`config.mk`:
```
export PLATFORM = ihp-sg13g2
export DESIGN_NAME = x_stage_collector
export DESIGN_NICKNAME = d
export VERILOG_FILES = /design/src/rtl/x_stage_collector.sv
export SDC_FILE = /design/constraint.sdc
export NUM_CORES = 1
export LEC_CHECK = 0
export BUFFER_PORTS_ARGS = -buffer_cell sg13g2_buf_4
export CAP_MARGIN = 20
export CELL_PAD_IN_SITES_DETAIL_PLACEMENT = 1
export CELL_PAD_IN_SITES_GLOBAL_PLACEMENT = 1
export CORE_MARGIN = 22
export CORE_UTILIZATION = 35
export DETAILED_ROUTE_END_ITERATION = 8
export PLACE_DENSITY_LB_ADDON = 0.1
export SLEW_MARGIN = 20
export SYNTH_ARGS = -nofsm -noshare
export SYNTH_HDL_FRONTEND = slang
export SYNTH_SLANG_ARGS = --single-unit
```
`constraint.sdc`:
```
create_clock -name clk -period 4.59 [get_ports clk]
set_input_delay 0.918 -clock clk [delete_from_list [all_inputs] [get_ports clk]]
set_output_delay 0.918 -clock clk [all_outputs]
set_load 0.01 [all_outputs]
```
`src/rtl/x_stage_collector.sv`:
```
// Serialises the X-stage's four lane FIFOs, in strict round-robin order, into one framed output stream of N words.
// Optional build macro COLLECTOR_MOD_REDUCE_EN folds coefficients in [Q,2Q) back into [0,Q) before the output register.
module x_stage_collector #(
  parameter int              N  = 1024,
  parameter logic [63:0]     Q  = 64'd3221225473,
  parameter int              DW = 65
) (
  input  logic          clk,
  input  logic          reset,
  input  logic          ap_start,
  output logic          ap_ready,
  output logic          ap_done,
  output logic          ap_idle,
  input  logic [DW-1:0] in_streams_0_dout,
  input  logic          in_streams_0_empty_n,
  output logic          in_streams_0_read,
  input  logic [DW-1:0] in_streams_1_dout,
  input  logic          in_streams_1_empty_n,
  output logic          in_streams_1_read,
  input  logic [DW-1:0] in_streams_2_dout,
  input  logic          in_streams_2_empty_n,
  output logic          in_streams_2_read,
  input  logic [DW-1:0] in_streams_3_dout,
  input  logic          in_streams_3_empty_n,
  output logic          in_streams_3_read,
  output logic [DW-1:0] out_stream_din,
  input  logic          out_stream_full_n,
  output logic          out_stream_write,
  output logic          frame_err
);

  localparam int CW = $clog2(N + 1);
`ifdef COLLECTOR_MOD_REDUCE_EN
  localparam bit REDUCE = 1'b1;
`else
  localparam bit REDUCE = 1'b0;
`endif

  typedef enum logic [1:0] {S_IDLE, S_RUN, S_DONE} state_t;

  state_t        state, state_next;
  logic [1:0]    lane, lane_next;
  logic [CW-1:0] count, count_next;
  logic          out_valid, out_valid_next;
  logic [DW-1:0] out_data, out_data_next;
  logic          frame_err_next;

  logic [DW-1:0] lane_dout [4];
  logic [3:0]    lane_empty_n;
  logic [3:0]    lane_read;
  logic [DW-1:0] head;
  logic [DW-2:0] coef;
  logic          last_word, frame_full, transfer, pop;

  always_comb begin
    lane_dout[0] = in_streams_0_dout;
    lane_dout[1] = in_streams_1_dout;
    lane_dout[2] = in_streams_2_dout;
    lane_dout[3] = in_streams_3_dout;
  end

  assign lane_empty_n = {in_streams_3_empty_n, in_streams_2_empty_n,
                         in_streams_1_empty_n, in_streams_0_empty_n};
  assign {in_streams_3_read, in_streams_2_read,
          in_streams_1_read, in_streams_0_read} = lane_read;

  assign head       = lane_dout[lane];
  assign coef       = (REDUCE && head[DW-2:0] >= Q) ? head[DW-2:0] - Q : head[DW-2:0];
  assign last_word  = (count == CW'(N - 1));
  assign frame_full = (count == CW'(N));
  assign transfer   = out_valid && out_stream_full_n;
  // The output register may reload in the same cycle it drains, giving one word per cycle.
  assign pop        = (state == S_RUN) && !frame_full && lane_empty_n[lane] &&
                      (!out_valid || out_stream_full_n);

  assign out_stream_din   = out_data;
  assign out_stream_write = out_valid;

  // NOTE: every signal gets a default before the case so no path leaves it unassigned (no latch).
  always_comb begin
    state_next     = state;
    lane_next      = lane;
    count_next     = count;
    out_valid_next = out_valid;
    out_data_next  = out_data;
    frame_err_next = frame_err;
    lane_read      = '0;
    ap_ready       = 1'b0;
    ap_done        = 1'b0;
    ap_idle        = 1'b0;
    unique case (state)
      S_IDLE: begin
        ap_idle = 1'b1;
        if (ap_start) begin
          ap_ready       = 1'b1;
          state_next     = S_RUN;
          lane_next      = '0;
          count_next     = '0;
          out_valid_next = 1'b0;
          frame_err_next = 1'b0;
        end
      end
      S_RUN: begin
        if (transfer) out_valid_next = 1'b0;
        if (pop) begin
          lane_read[lane] = 1'b1;
          out_valid_next  = 1'b1;
          out_data_next   = {last_word, coef};
          lane_next       = lane + 2'd1;
          count_next      = count + CW'(1);
          // The incoming end-of-frame flag must agree with our own word count.
          if (head[DW-1] != last_word) frame_err_next = 1'b1;
        end
        if (frame_full && transfer) state_next = S_DONE;
      end
      S_DONE: begin
        ap_done    = 1'b1;
        state_next = S_IDLE;
      end
      default: state_next = S_IDLE;
    endcase
  end

  // NOTE: state registers use non-blocking assignments so all flops update together at the edge.
  always_ff @(posedge clk or posedge reset) begin
    if (reset) begin
      state     <= S_IDLE;
      lane      <= '0;
      count     <= '0;
      out_valid <= 1'b0;
      out_data  <= '0;
      frame_err <= 1'b0;
    end else begin
      state     <= state_next;
      lane      <= lane_next;
      count     <= count_next;
      out_valid <= out_valid_next;
      out_data  <= out_data_next;
      frame_err <= frame_err_next;
    end
  end

endmodule

```
# ---- After elaboration in Yosys (flattened, before gate mapping)
# Index checks and enable logic that the tools add are counted.
dict set report totals {
  regBits 82
  latchBits 0
  ram_bits 0
  rom_bits 0
  input_bits 268
  out_inout_bits 74
  wordCells 67
  memories 0
}
dict set report classes {
  n_addsub 2
  n_mul 0
  n_div 0
  n_lt_le_gt_ge 3
  eq_ne 10
  n_shift 0
  muxes 29
  bitwise_logic 1
  reduce_logical 16
}
# operator n
set ops {}
lappend ops {{$bmux W65 S2} 1}
lappend ops {{$mux W65} 2}
lappend ops {{$mux W11} 2}
lappend ops {{$pmux W11 S2} 1}
lappend ops {{$add A11 B1 Y11 const B} 1}
lappend ops {{$eq A11 B10 Y1 const B} 1}
lappend ops {{$eq A11 B11 Y1 const B} 1}
lappend ops {{$mux W1} 11}
lappend ops {{$mux W2} 4}
lappend ops {{$mux W4} 2}
lappend ops {{$pmux W2 S2} 2}
lappend ops {{$logic_and A1 B1 Y1} 6}
lappend ops {{$reduce_and A3 Y1} 2}
lappend ops {{$ne A2 B1 Y1 const B} 2}
lappend ops {{$ne A2 B2 Y1 const B} 2}
lappend ops {{$pmux W1 S2} 2}
lappend ops {{$reduce_and A2 Y1} 2}
lappend ops {{$reduce_and A4 Y1} 1}
lappend ops {{$ge A3 B3 Y1 const B} 1}
lappend ops {{$lt A2 B3 Y1 const B} 1}
lappend ops {{$ne A3 B3 Y1 const B} 1}
lappend ops {{$not A2 Y3} 1}
lappend ops {{$add A2 B1 Y2 const B} 1}
lappend ops {{$bmux W1 S2} 1}
lappend ops {{9 further kinds} 10}

# ---- Depth between registers and ports, before layout
# Gate-level depths: netlist (run 1).
dict set report depth {
  ltp_word 8
  depth_mapped 9
  ltp_nobuf 5
}

# ---- Worst setup path after synthesis (run 1)
# Ideal clock, no wire load.
dict set report synth_path {
  path_type {input-to-output}
  startpoint {in in_streams_1_empty_n}
  endpoint {out in_streams_1_read}
  arrival_ps 1530
  setup_slack_ps 2142
  path_stages 5
  path_buffers 1
  path_cell_list {mux4_1 > and3_1 > buf_4 > nand3_1 > nor2_1}
}
dict set report synth_between {
  elab_chain_cells 6
}
# item line
set synth_lines {}
lappend synth_lines {{start: declaration} 18} ;# input logic in_streams_1_empty_n,
lappend synth_lines {{$bmux W1 S2} 73} ;# assign pop = (state == S_RUN) && !frame_full && lane_empty_n[lane] &&
lappend synth_lines {{$mux W1 (not written as such)} 73}
lappend synth_lines {{$logic_and A1 B1 Y1 (2 in series)} 73}
lappend synth_lines {{$mux W4} 105} ;# if (pop) begin
lappend synth_lines {{$mux W4} 91} ;# unique case (state)
lappend synth_lines {{end: declaration} 19} ;# output logic in_streams_1_read,
# No other way between the ends. The select of a mux whose other input is x is not followed.

# ---- Final worst setup path (run 1)
dict set report layout_path {
  startpoint {in in_streams_1_empty_n}
  endpoint {out in_streams_3_read}
}
dict set report layout_between {
  elab_chain_cells 6
}
# item line
set layout_lines {}
lappend layout_lines {{$bmux W1 S2} 73}
lappend layout_lines {{$mux W1 (not written as such)} 73}
lappend layout_lines {{$logic_and A1 B1 Y1 (2 in series)} 73}
lappend layout_lines {{$mux W4} 105}
lappend layout_lines {{$mux W4} 91}
lappend layout_lines {{end: declaration} 25} ;# output logic in_streams_3_read,
# No other way between the ends. The select of a mux whose other input is x is not followed.

==> metrics.md, run 1 <==
| Metric | Value |
|---|---|
| Number of fillers in the final layout | 1,503 |
| Total Nets Final | 974 |
| Clock Latency Late Sink | 0.30 ns |
| Metal2 WL | 16.5 mm |
| Clk_skew | 0.00535 ns |
| Cell area after layout | 0.0147 mm^2 |
| Cts-stage hold buffer count | 0 |
| Failing checks | fanout limit |
| Grt total ovfl | 0 |
| CP endpoint kind | output port |
| Vias in the first global route | 4,870 |
| Sink Count | 82 |
| Via-to-Cell Ratio | 5.86 |
| Crit Path Class | primary input to output port |
| Max-fanout violation count | 1 |
| Ports | 342 |
| WHS Endpoint | frame_err$_DFFE_PP0P_ |
| Xor and xnor area share after synthesis | 0.00159 |
| Post-synthesis compound-gate area fraction | 0.0183 |
| Leakage | 774 nW |
| Mapped Nets | 600 |
| Worst Hold Class | flip-flop to flip-flop |
| Area Growth Syn to Fin | 61.2% |
| Cell count after synthesis | 332 |
| GPL Wtd Cong | 0.646 |
| Required time at the worst-slack endpoint | 3.67 ns |
| Placed Area | 0.0139 mm^2 |
| Clock root cell | buf_8 |
| # resized after CTS | 0 |
| Fin. Hold Viols | 0 |
| Fin crit period | 2.76 ns |
| #FFs+latches synth | 82 |
| Routed wire length | 30.5 mm |
| Final slew viol count | 0 |
| Antenna violations before repair | 0 |
| Vias | 4,211 |
| Die width | 206 um |
| 1st-iter DRT viols | 156 |
| Syn Area/Cell | 27.5 um^2 |
| N_diodes | 0 |
| N_taps | 0 |
| Largest family of logic cells by synthesized area | multiplexers |
| DRC | 0 |
| Area leader, netlist | dfrbpq_1 |
| Worst IR Drop VDD | 0.00275 V |
| Die area | 0.0422 mm^2 |
| Startpoint types | primary input |
| Largest net degree at the start of global routing | 17 |
| Synth warnings | 1 |
| Power per cell area | 303 mW/mm^2 |
| Power Total | 4.46 mW |
| Row cnt | 42 |
| Synthesized area | 0.00913 mm^2 |
| Global-route wire length before repair | 42.9 mm |
| Top_reg_cell synth | dfrbpq_1 |
| Worst relative slew slack | 0.803 |
| DR pass1 iterations | 4 |
| Mux contribution to synthesized area | 0.417 |
| Clock H-tree levels | 4 |
| Count of final setup violators | 0 |
| Most frequent cell after synthesis | dfrbpq_1 |
| CTS Buffer Depth | 2 |
| Initial core utilization | 0.357 |
| Die Y | 206 um |
| Hold depth | 2 |
| IO Port Bufs | 341 |
| Metal3 wire len | 13.8 mm |
| Arr. time, crit path | 1.84 ns |
| Fin Setup TNS | 0 ns |
| FF-to-FF path depth | 6 |
| Multi-input gate area | 0.00456 mm^2 |
| Reg-to-reg startpoint | lane[1]$_DFFE_PP0P_ |
| Netlist cell types | 36 |
| Simple-Gate Fraction of Synth Area | 0.0632 |
| RSZ-0062 raised after global routing | false |
| Core area | 0.0256 mm^2 |
| Antenna Nets Post-Route | 0 |
| Status | finished with violations |
| Overall Global Routing Usage | 0.0948 |
| Area contributors post-synth | dfrbpq_1 44%, mux4_1 28%, mux2_1 12%, mux2_2 2.4%, buf_8 1.8% |
| CTS clock-pin slew for the worst setup and hold paths | 0.03 ns |
| R2R setup slack | 2.45 ns |
| Postcts setup bufs | 0 |
| Fmax | 0.362 GHz |
| Hold Crit Start | frame_err$_DFFE_PP0P_ |
| Critical path fanouts, max | 8 |
| Share of layout cells above drive strength 1 | 0.519 |
| Actual slew at the worst max-slew pin | 0.493 ns |
| R2R Path End | out_stream_din[27]$_DFFE_PP0P_ |
| Num CTS Buffers | 17 |
| Synth cell count leaders | 82 x dfrbpq_1, 66 x mux4_1, 59 x mux2_1 |
| Max_cap viols | 0 |
| Routed wl Metal4 | 141 um |
| Routed len/inst | 42.4 um |
| CTS tree | done |
| Sequential share of the synthesized area | 0.440 |
| Storage cell area | 0.00402 mm^2 |
| Final period util | 0.601 |
| Area share of the largest cell type after synthesis | 0.440 |
| Post-DP HPWL | 27.0 mm |
## layout make-up
class                   count  share of cell area
clock buffers              17              0.0509
clock inverters            14             0.00518
inverters                   7             0.00259
multi-input cells         212               0.310
flip-flops and latches     82               0.273
repair buffers            386               0.358
## critical path: stages
cell     delay, ns
buf_4         0.06
mux4_1        0.18
and3_1        0.23
nand3_1       0.22
nor2_1        0.11
buf_4         0.12
## through the flow
| stage | hold WS, ns | instances | util | setup slack (ns) |
|---|---|---|---|---|
| 4_1_cts | 0.297 | 718 | 0.575 | 1.82 |
| 3_5_place_dp | 0.287 | 687 | 0.543 | 1.82 |
| 6_report | 0.294 | 718 | 0.575 | 1.83 |
| 2_1_floorplan | 0.274 | 332 | - | 2.04 |
| 3_3_place_gp | 0.289 | 687 | 0.543 | 1.83 |
| 5_1_grt | 0.328 | 718 | 0.575 | 1.74 |
## flip-flops by register name, summed over array words and instances, names as in the netlist
name,cells
frame_err,1
lane,2
count,11
state,2
out_stream_din,65
out_stream_write,1
## metal layers
| layer | share of wire | track usage |
|---|---|---|
| Metal5 | 0 | 0 |
| Metal4 | 0.0046 | 0 |
| Metal3 | 0.45 | 0.153 |
| Metal2 | 0.54 | 0.236 |
## cells in the final DEF (no fill, tap or decap)
master,n
nor2_1,12
nand2_1,10
mux2_2,11
nor4_1,2
mux2_1,59
xnor2_1,1
o21ai_1,8
nor2b_1,3
a21o_1,2
buf_1,45
a21oi_1,6
mux4_1,66
a221oi_1,1
inv_1,21
buf_16,16
and4_2,1
nand4_1,7
dfrbpq_1,82
or2_1,1
and3_1,1
buf_4,341
buf_8,1
and2_1,2
nand2b_1,1
or4_1,2
nor3_2,1
and4_1,2
or4_2,1
or3_1,3
nor4_2,1
nand3_1,3
nand3b_1,1
nor3_1,4
## logic make-up (layout without fill, tap and decap cells)
kind of cell	after synthesis	in the layout
simple gates	58	58
buf+inv	38	424
mux	136	136
xor+xnor	1	1
flops	82	82
compound gates	17	17
## power by group
part | internal (mW) | switching, mW | total, mW
Clock | 0.530 | 0.238 | 0.769
Sequential | 1.45 | 0.153 | 1.60
Combinational | 1.34 | 0.745 | 2.09
Total | 3.33 | 1.14 | 4.46
## worst max-delay path by stage
stage / start / endpoint / slack, ns / depth (start not counted)
4_1_cts: in_streams_1_empty_n / in_streams_3_read / 1.82 / 6
3_5_place_dp: in_streams_1_empty_n / in_streams_3_read / 1.82 / 6
5_1_grt: in_streams_1_empty_n / in_streams_3_read / 1.74 / 6
6_report: in_streams_1_empty_n / in_streams_3_read / 1.83 / 6
3_3_place_gp: in_streams_1_empty_n / in_streams_3_read / 1.83 / 6
2_1_floorplan: reset / count[0]$_DFFE_PP0P_ / 2.04 / 1
No activity file was read; power rests on OpenSTA's default activity.
==> run 2, diff against run 1 <==
==> constraint.sdc (replaced) <==
create_clock -name clk -period 2.6 [get_ports clk]
set_input_delay 0.52 -clock clk [delete_from_list [all_inputs] [get_ports clk]]
set_output_delay 0.52 -clock clk [all_outputs]
set_load 0.01 [all_outputs]
==> run 2 against run 1 <==
Net effect: the run still ends with fanout limit unresolved; sequential power up 76%; worst setup slack worse by 1.2 ns; routed wire length down 0.65%; utilization up 0.092 points; final cell count up 0.42%; non-clock buffer count up 3; sequential share of layout area about the same; combinational power up 77%; first-iteration DRC count up 1.9%; hold slack better by 0.0014 ns.
==> metrics.md, run 2 (synthesis results as in run 1) <==
| Metric | Value |
|---|---|
| Fin. Hold Viols | 0 |
| Antenna violations before repair | 0 |
| Total Nets Final | 977 |
| Final period util | 0.764 |
| Worst IR Drop VDD | 0.00374 V |
| Switching pwr | 1.99 mW |
| Arr. time, crit path | 1.47 ns |
| Clock root cell | buf_8 |
| Grt total ovfl | 0 |
| CP startpoint | lane[1]$_DFFE_PP0P_ |
| Reg-to-reg startpoint | lane[1]$_DFFE_PP0P_ |
| R2R Path End | out_stream_din[5]$_DFFE_PP0P_ |
| RSZ-0062 raised after global routing | false |
| Count of final setup violators | 0 |
| CTS Buffer Depth | 2 |
| Post-DP HPWL | 26.8 mm |
| Routed len/inst | 42.0 um |
| Fin Setup TNS | 0 ns |
| Clk_skew | 0.00593 ns |
| Metal2 WL | 15.9 mm |
| N_diodes | 0 |
| Power per cell area | 534 mW/mm^2 |
| Clock Latency Late Sink | 0.30 ns |
| Share of layout cells above drive strength 1 | 0.519 |
| Vias | 4,213 |
| Worst relative slew slack | 0.847 |
| Actual slew at the worst max-slew pin | 0.384 ns |
| CTS clock-pin slew for the worst setup and hold paths | 0.03 ns |
| Overall Global Routing Usage | 0.0933 |
| Die width | 206 um |
| CTS tree | done |
| Worst Hold Class | flip-flop to flip-flop |
| Fin crit period | 1.99 ns |
| Area Growth Syn to Fin | 61.5% |
| Crit path capture | in_streams_3_read |
| Max_cap viols | 0 |
| Sink Count | 82 |
| Routed wl Metal4 | 240 um |
| Int Pwr | 5.88 mW |
| Largest net degree at the start of global routing | 17 |
| Required time at the worst-slack endpoint | 2.08 ns |
| Metal3 wire len | 14.1 mm |
| Fmax | 0.504 GHz |
| Clk pwr share | 0.172 |
| Antenna Nets Post-Route | 0 |
| Cts-stage hold buffer count | 0 |
| Comb pwr share | 0.470 |
| Initial core utilization | 0.357 |
| Global-route wire length before repair | 42.0 mm |
| Net Sw Frac | 0.253 |
| DRC | 0 |
| Most frequent cells in the layout | 341 x buf_4, 82 x dfrbpq_1, 66 x mux4_1 |
| CP endpoint kind | output port |
| Critical path fanouts, max | 8 |
| Clock H-tree levels | 4 |
| Commonest non-fill, non-tap cell in the layout | buf_4 |
| # resized after CTS | 0 |
| 1st-iter DRT viols | 159 |
| Routed wire length | 30.3 mm |
| Vias in the first global route | 4,770 |
| Core area | 0.0256 mm^2 |
| Max-fanout violation count | 1 |
| N_taps | 0 |
| GPL Wtd Cong | 0.647 |
| Postcts setup bufs | 0 |
| Row cnt | 42 |
| Power Total | 7.87 mW |
| Die Y | 206 um |
| Via-to-Cell Ratio | 5.84 |
| Failing checks | fanout limit |
| Crit Path Class | flip-flop to output port |
| Leakage | 774 nW |
| Max reg flops | 65 |
| Die area | 0.0422 mm^2 |
| FF-to-FF path depth | 6 |
| Hold slack | 0.295 ns |
| Status | finished with violations |
| Startpoint types | flip-flop |
| Ports | 342 |
| Final slew viol count | 0 |
| DR pass1 iterations | 6 |
| R2R setup slack | 0.83 ns |
| Share of power burned in registers | 0.358 |
| Num CTS Buffers | 17 |
| IO Port Bufs | 341 |
==> run 2: cell type report <==
type	instances	area (um^2)
multi-input combinational	212	4560
sequential	82	4020
inverter	7	38.1
clock buffer	17	749
fill	1498	10900
clock inverter	14	76.2
timing repair buffer	389	5300
==> run 2: per-stage QoR <==
| step | util | setup WS (ns) | instances | cell area, um^2 |
|---|---|---|---|---|
| after CTS | 0.576 | 0.593 | 721 | 14700 |
| after global placement | 0.544 | 0.614 | 690 | 13900 |
| after detailed placement | 0.544 | 0.534 | 690 | 13900 |
| after global routing | 0.576 | 0.494 | 721 | 14700 |
| final | 0.576 | 0.615 | 721 | 14700 |
| after floorplan | - | 0.451 | 332 | 9130 |
==> run 2: worst min path at each step <==
stage,startpoint,endpoint,cells after the start
global route,frame_err$_DFFE_PP0P_,frame_err$_DFFE_PP0P_,2
finish,frame_err$_DFFE_PP0P_,frame_err$_DFFE_PP0P_,2
global placement,frame_err$_DFFE_PP0P_,frame_err$_DFFE_PP0P_,2
floorplan,state[1]$_DFFE_PP0P_,state[0]$_DFFE_PP0P_,1
CTS,frame_err$_DFFE_PP0P_,frame_err$_DFFE_PP0P_,2
detailed placement,frame_err$_DFFE_PP0P_,frame_err$_DFFE_PP0P_,2
==> run 2: metal layers <==
metal   GRT usage  part of all wire
Metal2      0.227              0.53
Metal3      0.154              0.47
Metal5          0                 0
Metal4          0            0.0079
==> run 2: critical path, cell delays in order, from the launching register on <==
cell and delay, ns:
dfrbpq_1 0.25, mux4_1 0.27, and3_1 0.23, nand3_1 0.19, nor2_1 0.11, buf_4 0.13
==> run 2: power by group through the flow <==
stage / Combinational [mW] / Clock [mW] / Sequential, mW
global route: 3.94 / 1.42 / 2.88
detailed placement: 3.75 / 0 / 2.84
finish: 3.70 / 1.35 / 2.82
global placement: 3.68 / 0 / 2.83
CTS: 3.76 / 1.37 / 2.84
floorplan: 2.60 / 0 / 2.84
==> run 3, diff against run 2 <==
--- a/config.mk
+++ b/config.mk
@@ -5,12 +5,13 @@
 export SDC_FILE = /design/constraint.sdc
 export NUM_CORES = 1
 export LEC_CHECK = 0
+export ABC_AREA = 1
 export BUFFER_PORTS_ARGS = -buffer_cell sg13g2_buf_4
 export CAP_MARGIN = 20
 export CELL_PAD_IN_SITES_DETAIL_PLACEMENT = 1
 export CELL_PAD_IN_SITES_GLOBAL_PLACEMENT = 1
 export CORE_MARGIN = 22
-export CORE_UTILIZATION = 35
+export CORE_UTILIZATION = 32
 export DETAILED_ROUTE_END_ITERATION = 8
 export PLACE_DENSITY_LB_ADDON = 0.1
 export SLEW_MARGIN = 20
==> constraint.sdc (replaced) <==
create_clock -name clk -period 1.88 [get_ports clk]
set_input_delay 0.376 -clock clk [delete_from_list [all_inputs] [get_ports clk]]
set_output_delay 0.376 -clock clk [all_outputs]
set_load 0.01 [all_outputs]
==> run 3 against run 2 <==
Net effect: highest routed layer unchanged; largest power group unchanged; sequential share of layout area rose by 0.74 points; the flow still finishes with violations (fanout limit); critical path type unchanged; non-clock buffer count rose by 45; critical endpoint is now in_streams_2_read; first-iteration DRC count rose by 65%; sequential cell count did not move.
==> metrics.md, run 3 <==
| Metric | Value |
|---|---|
| Leakage | 747 nW |
| Sink Count | 82 |
| CTS clock-pin slew for the worst setup and hold paths | 0.03 ns |
| Global-route wire length before repair | 48.3 mm |
| Storage cell area | 0.00402 mm^2 |
| Vias in the first global route | 6,046 |
| Synth warnings | 1 |
| GPL Wtd Cong | 0.640 |
| Final slew viol count | 0 |
| Mapped Nets | 776 |
| Fin. Hold Viols | 0 |
| Vias | 5,505 |
| Area share of the largest cell type after synthesis | 0.486 |
| Arr. time, crit path | 1.23 ns |
| Count of final setup violators | 0 |
| Worst Hold Class | flip-flop to flip-flop |
| Routed wire length | 33.0 mm |
| CTS Buffer Depth | 2 |
| Synth cell count leaders | 128 x a22oi_1, 82 x dfrbpq_1, 74 x a21oi_1 |
| Clock Latency Late Sink | 0.30 ns |
| DR pass1 iterations | 4 |
| Overall Global Routing Usage | 0.105 |
| R2R setup slack | 0.31 ns |
| N_diodes | 0 |
| Die area | 0.0420 mm^2 |
| Largest net degree at the start of global routing | 17 |
| Post-synthesis compound-gate area fraction | 0.365 |
| RSZ-0062 raised after global routing | false |
| IO Port Bufs | 341 |
| #FFs+latches synth | 82 |
| Post-DP HPWL | 28.8 mm |
| Max_cap viols | 0 |
| Netlist cell types | 24 |
| Place WS | 0.279 ns |
| Worst relative slew slack | 0.905 |
| Antenna violations before repair | 0 |
| Area leader, netlist | dfrbpq_1 |
| Crit Path Class | flip-flop to output port |
| Clock root cell | buf_8 |
| Critical path fanouts, max | 8 |
| Worst IR Drop VDD | 0.00973 V |
| Simple-Gate Fraction of Synth Area | 0.0733 |
| Fmax | 0.621 GHz |
| Final period util | 0.856 |
| Final WS setup | 0.271 ns |
| CP endpoint kind | output port |
| Power per cell area | 639 mW/mm^2 |
| Required time at the worst-slack endpoint | 1.50 ns |
| Die Y | 205 um |
| Cts-stage hold buffer count | 0 |
| R2R Path End | out_stream_din[26]$_DFFE_PP0P_ |
| Largest family of logic cells by synthesized area | compound AO/OA/AOI/OAI gates |
| 1st-iter DRT viols | 262 |
| Clk_skew | 0.0118 ns |
| Row cnt | 42 |
| Share of layout cells above drive strength 1 | 0.420 |
| Total Nets Final | 1,184 |
| Die width | 205 um |
| Via-to-Cell Ratio | 5.93 |
| Num CTS Buffers | 17 |
| Postcts setup bufs | 0 |
| Actual slew at the worst max-slew pin | 0.237 ns |
| Core area | 0.0255 mm^2 |
| Fin Setup TNS | 0 ns |
| CTS tree | done |
| Ports | 342 |
| Cell count after synthesis | 508 |
| Most frequent cells in the layout | 345 x buf_4, 128 x a22oi_1, 82 x dfrbpq_1 |
| Multi-input gate area | 0.00364 mm^2 |
| Xor and xnor area share after synthesis | 0 |
| Synthesized area | 0.00828 mm^2 |
| WHS Endpoint | frame_err$_DFFE_PP0P_ |
| Most frequent cell after synthesis | a22oi_1 |
| DRC | 0 |
| Max-fanout violation count | 1 |
| Routed len/inst | 35.6 um |
| Max reg flops | 65 |
| Fin crit period | 1.61 ns |
| Area contributors post-synth | dfrbpq_1 49%, a22oi_1 17%, a21o_1 9.8%, a21oi_1 8.1%, buf_2 1.8% |
| FF-to-FF path depth | 8 |
| Failing checks | fanout limit |
| Reg-to-reg startpoint | lane[0]$_DFFE_PP0P_ |
| Syn Area/Cell | 16.3 um^2 |
| Hold depth | 2 |
| Area Growth Syn to Fin | 73.4% |
| Status | finished with violations |
| Clock H-tree levels | 4 |
| Commonest non-fill, non-tap cell in the layout | buf_4 |
| Top_reg_cell synth | dfrbpq_1 |
| Number of fillers in the final layout | 1,681 |
| Hold Crit Start | frame_err$_DFFE_PP0P_ |
| Antenna Nets Post-Route | 0 |
| Grt total ovfl | 0 |
| Sequential share of the synthesized area | 0.486 |
| Initial core utilization | 0.325 |
| Mux contribution to synthesized area | 0 |
| N_taps | 0 |
| Startpoint types | flip-flop |
==> run 3: kinds of logic after synthesis <==
group / Yosys count
simple gates: 69
buf+inv: 75
compound gates: 282
flops: 82
==> run 3: metal layers <==
metal   GRT usage  up-vias  wire length [um]
Metal3      0.160      102             14200
Metal2      0.273     2580             18300
Metal4          0        0               585
Metal5          0        -                 0
Metal1          -     2823                 -
==> run 3: power breakdown <==
part | internal [mW] | switching, mW
Sequential | 3.37 | 0.264
Combinational | 1.82 | 1.87
Clock | 1.29 | 0.571
==> run 3: how the worst max path moves through the flow <==
stage	start	endpoint	slack, ns	depth (start not counted)
final	lane[1]$_DFFE_PP0P_	in_streams_2_read	0.27	8
after CTS	lane[1]$_DFFE_PP0P_	in_streams_2_read	0.10	5
after detailed placement	in_streams_3_empty_n	count[5]$_DFFE_PP0P_	0.28	12
after global placement	in_streams_3_empty_n	count[5]$_DFFE_PP0P_	0.34	12
after floorplan	in_streams_3_empty_n	in_streams_1_read	0.56	8
after global routing	state[0]$_DFFE_PP0P_	in_streams_1_read	0.11	6
==> run 3: area by class of cell <==
type,instances,area share
Timing Repair Buffer,434,0.397
Clock buffer,17,0.0522
Inverter,30,0.0120
Multi-Input combinational cell,351,0.253
Clock inverter,14,0.00531
Sequential cell,82,0.280
==> run 3: critical path, cell delays in order, from the launching register on <==
cell	delay [ns]
dfrbpq_1	0.23
inv_1	0.12
nand3_1	0.09
nand2_1	0.05
nor2_1	0.04
nor2b_2	0.05
nand2_2	0.14
nor2b_1	0.10
buf_4	0.12
==> run 3: per-stage QoR <==
stage | util | cell area (um^2) | total power [mW] | hold WS, ns | cells
6_report | 0.564 | 14400 | 9.18 | 0.303 | 928
3_3_place_gp | 0.531 | 13500 | 7.25 | 0.290 | 897
2_1_floorplan | - | 8280 | 5.47 | 0.284 | 508
3_5_place_dp | 0.531 | 13500 | 7.35 | 0.295 | 897
5_1_grt | 0.564 | 14400 | 9.71 | 0.318 | 928
4_1_cts | 0.564 | 14400 | 9.26 | 0.303 | 928
==> run 3: timing repair <==
item	in CTS	in global routing
resized for setup	0	1
endpoints found under the setup margin	0	1
hold endpoints to repair	0	0
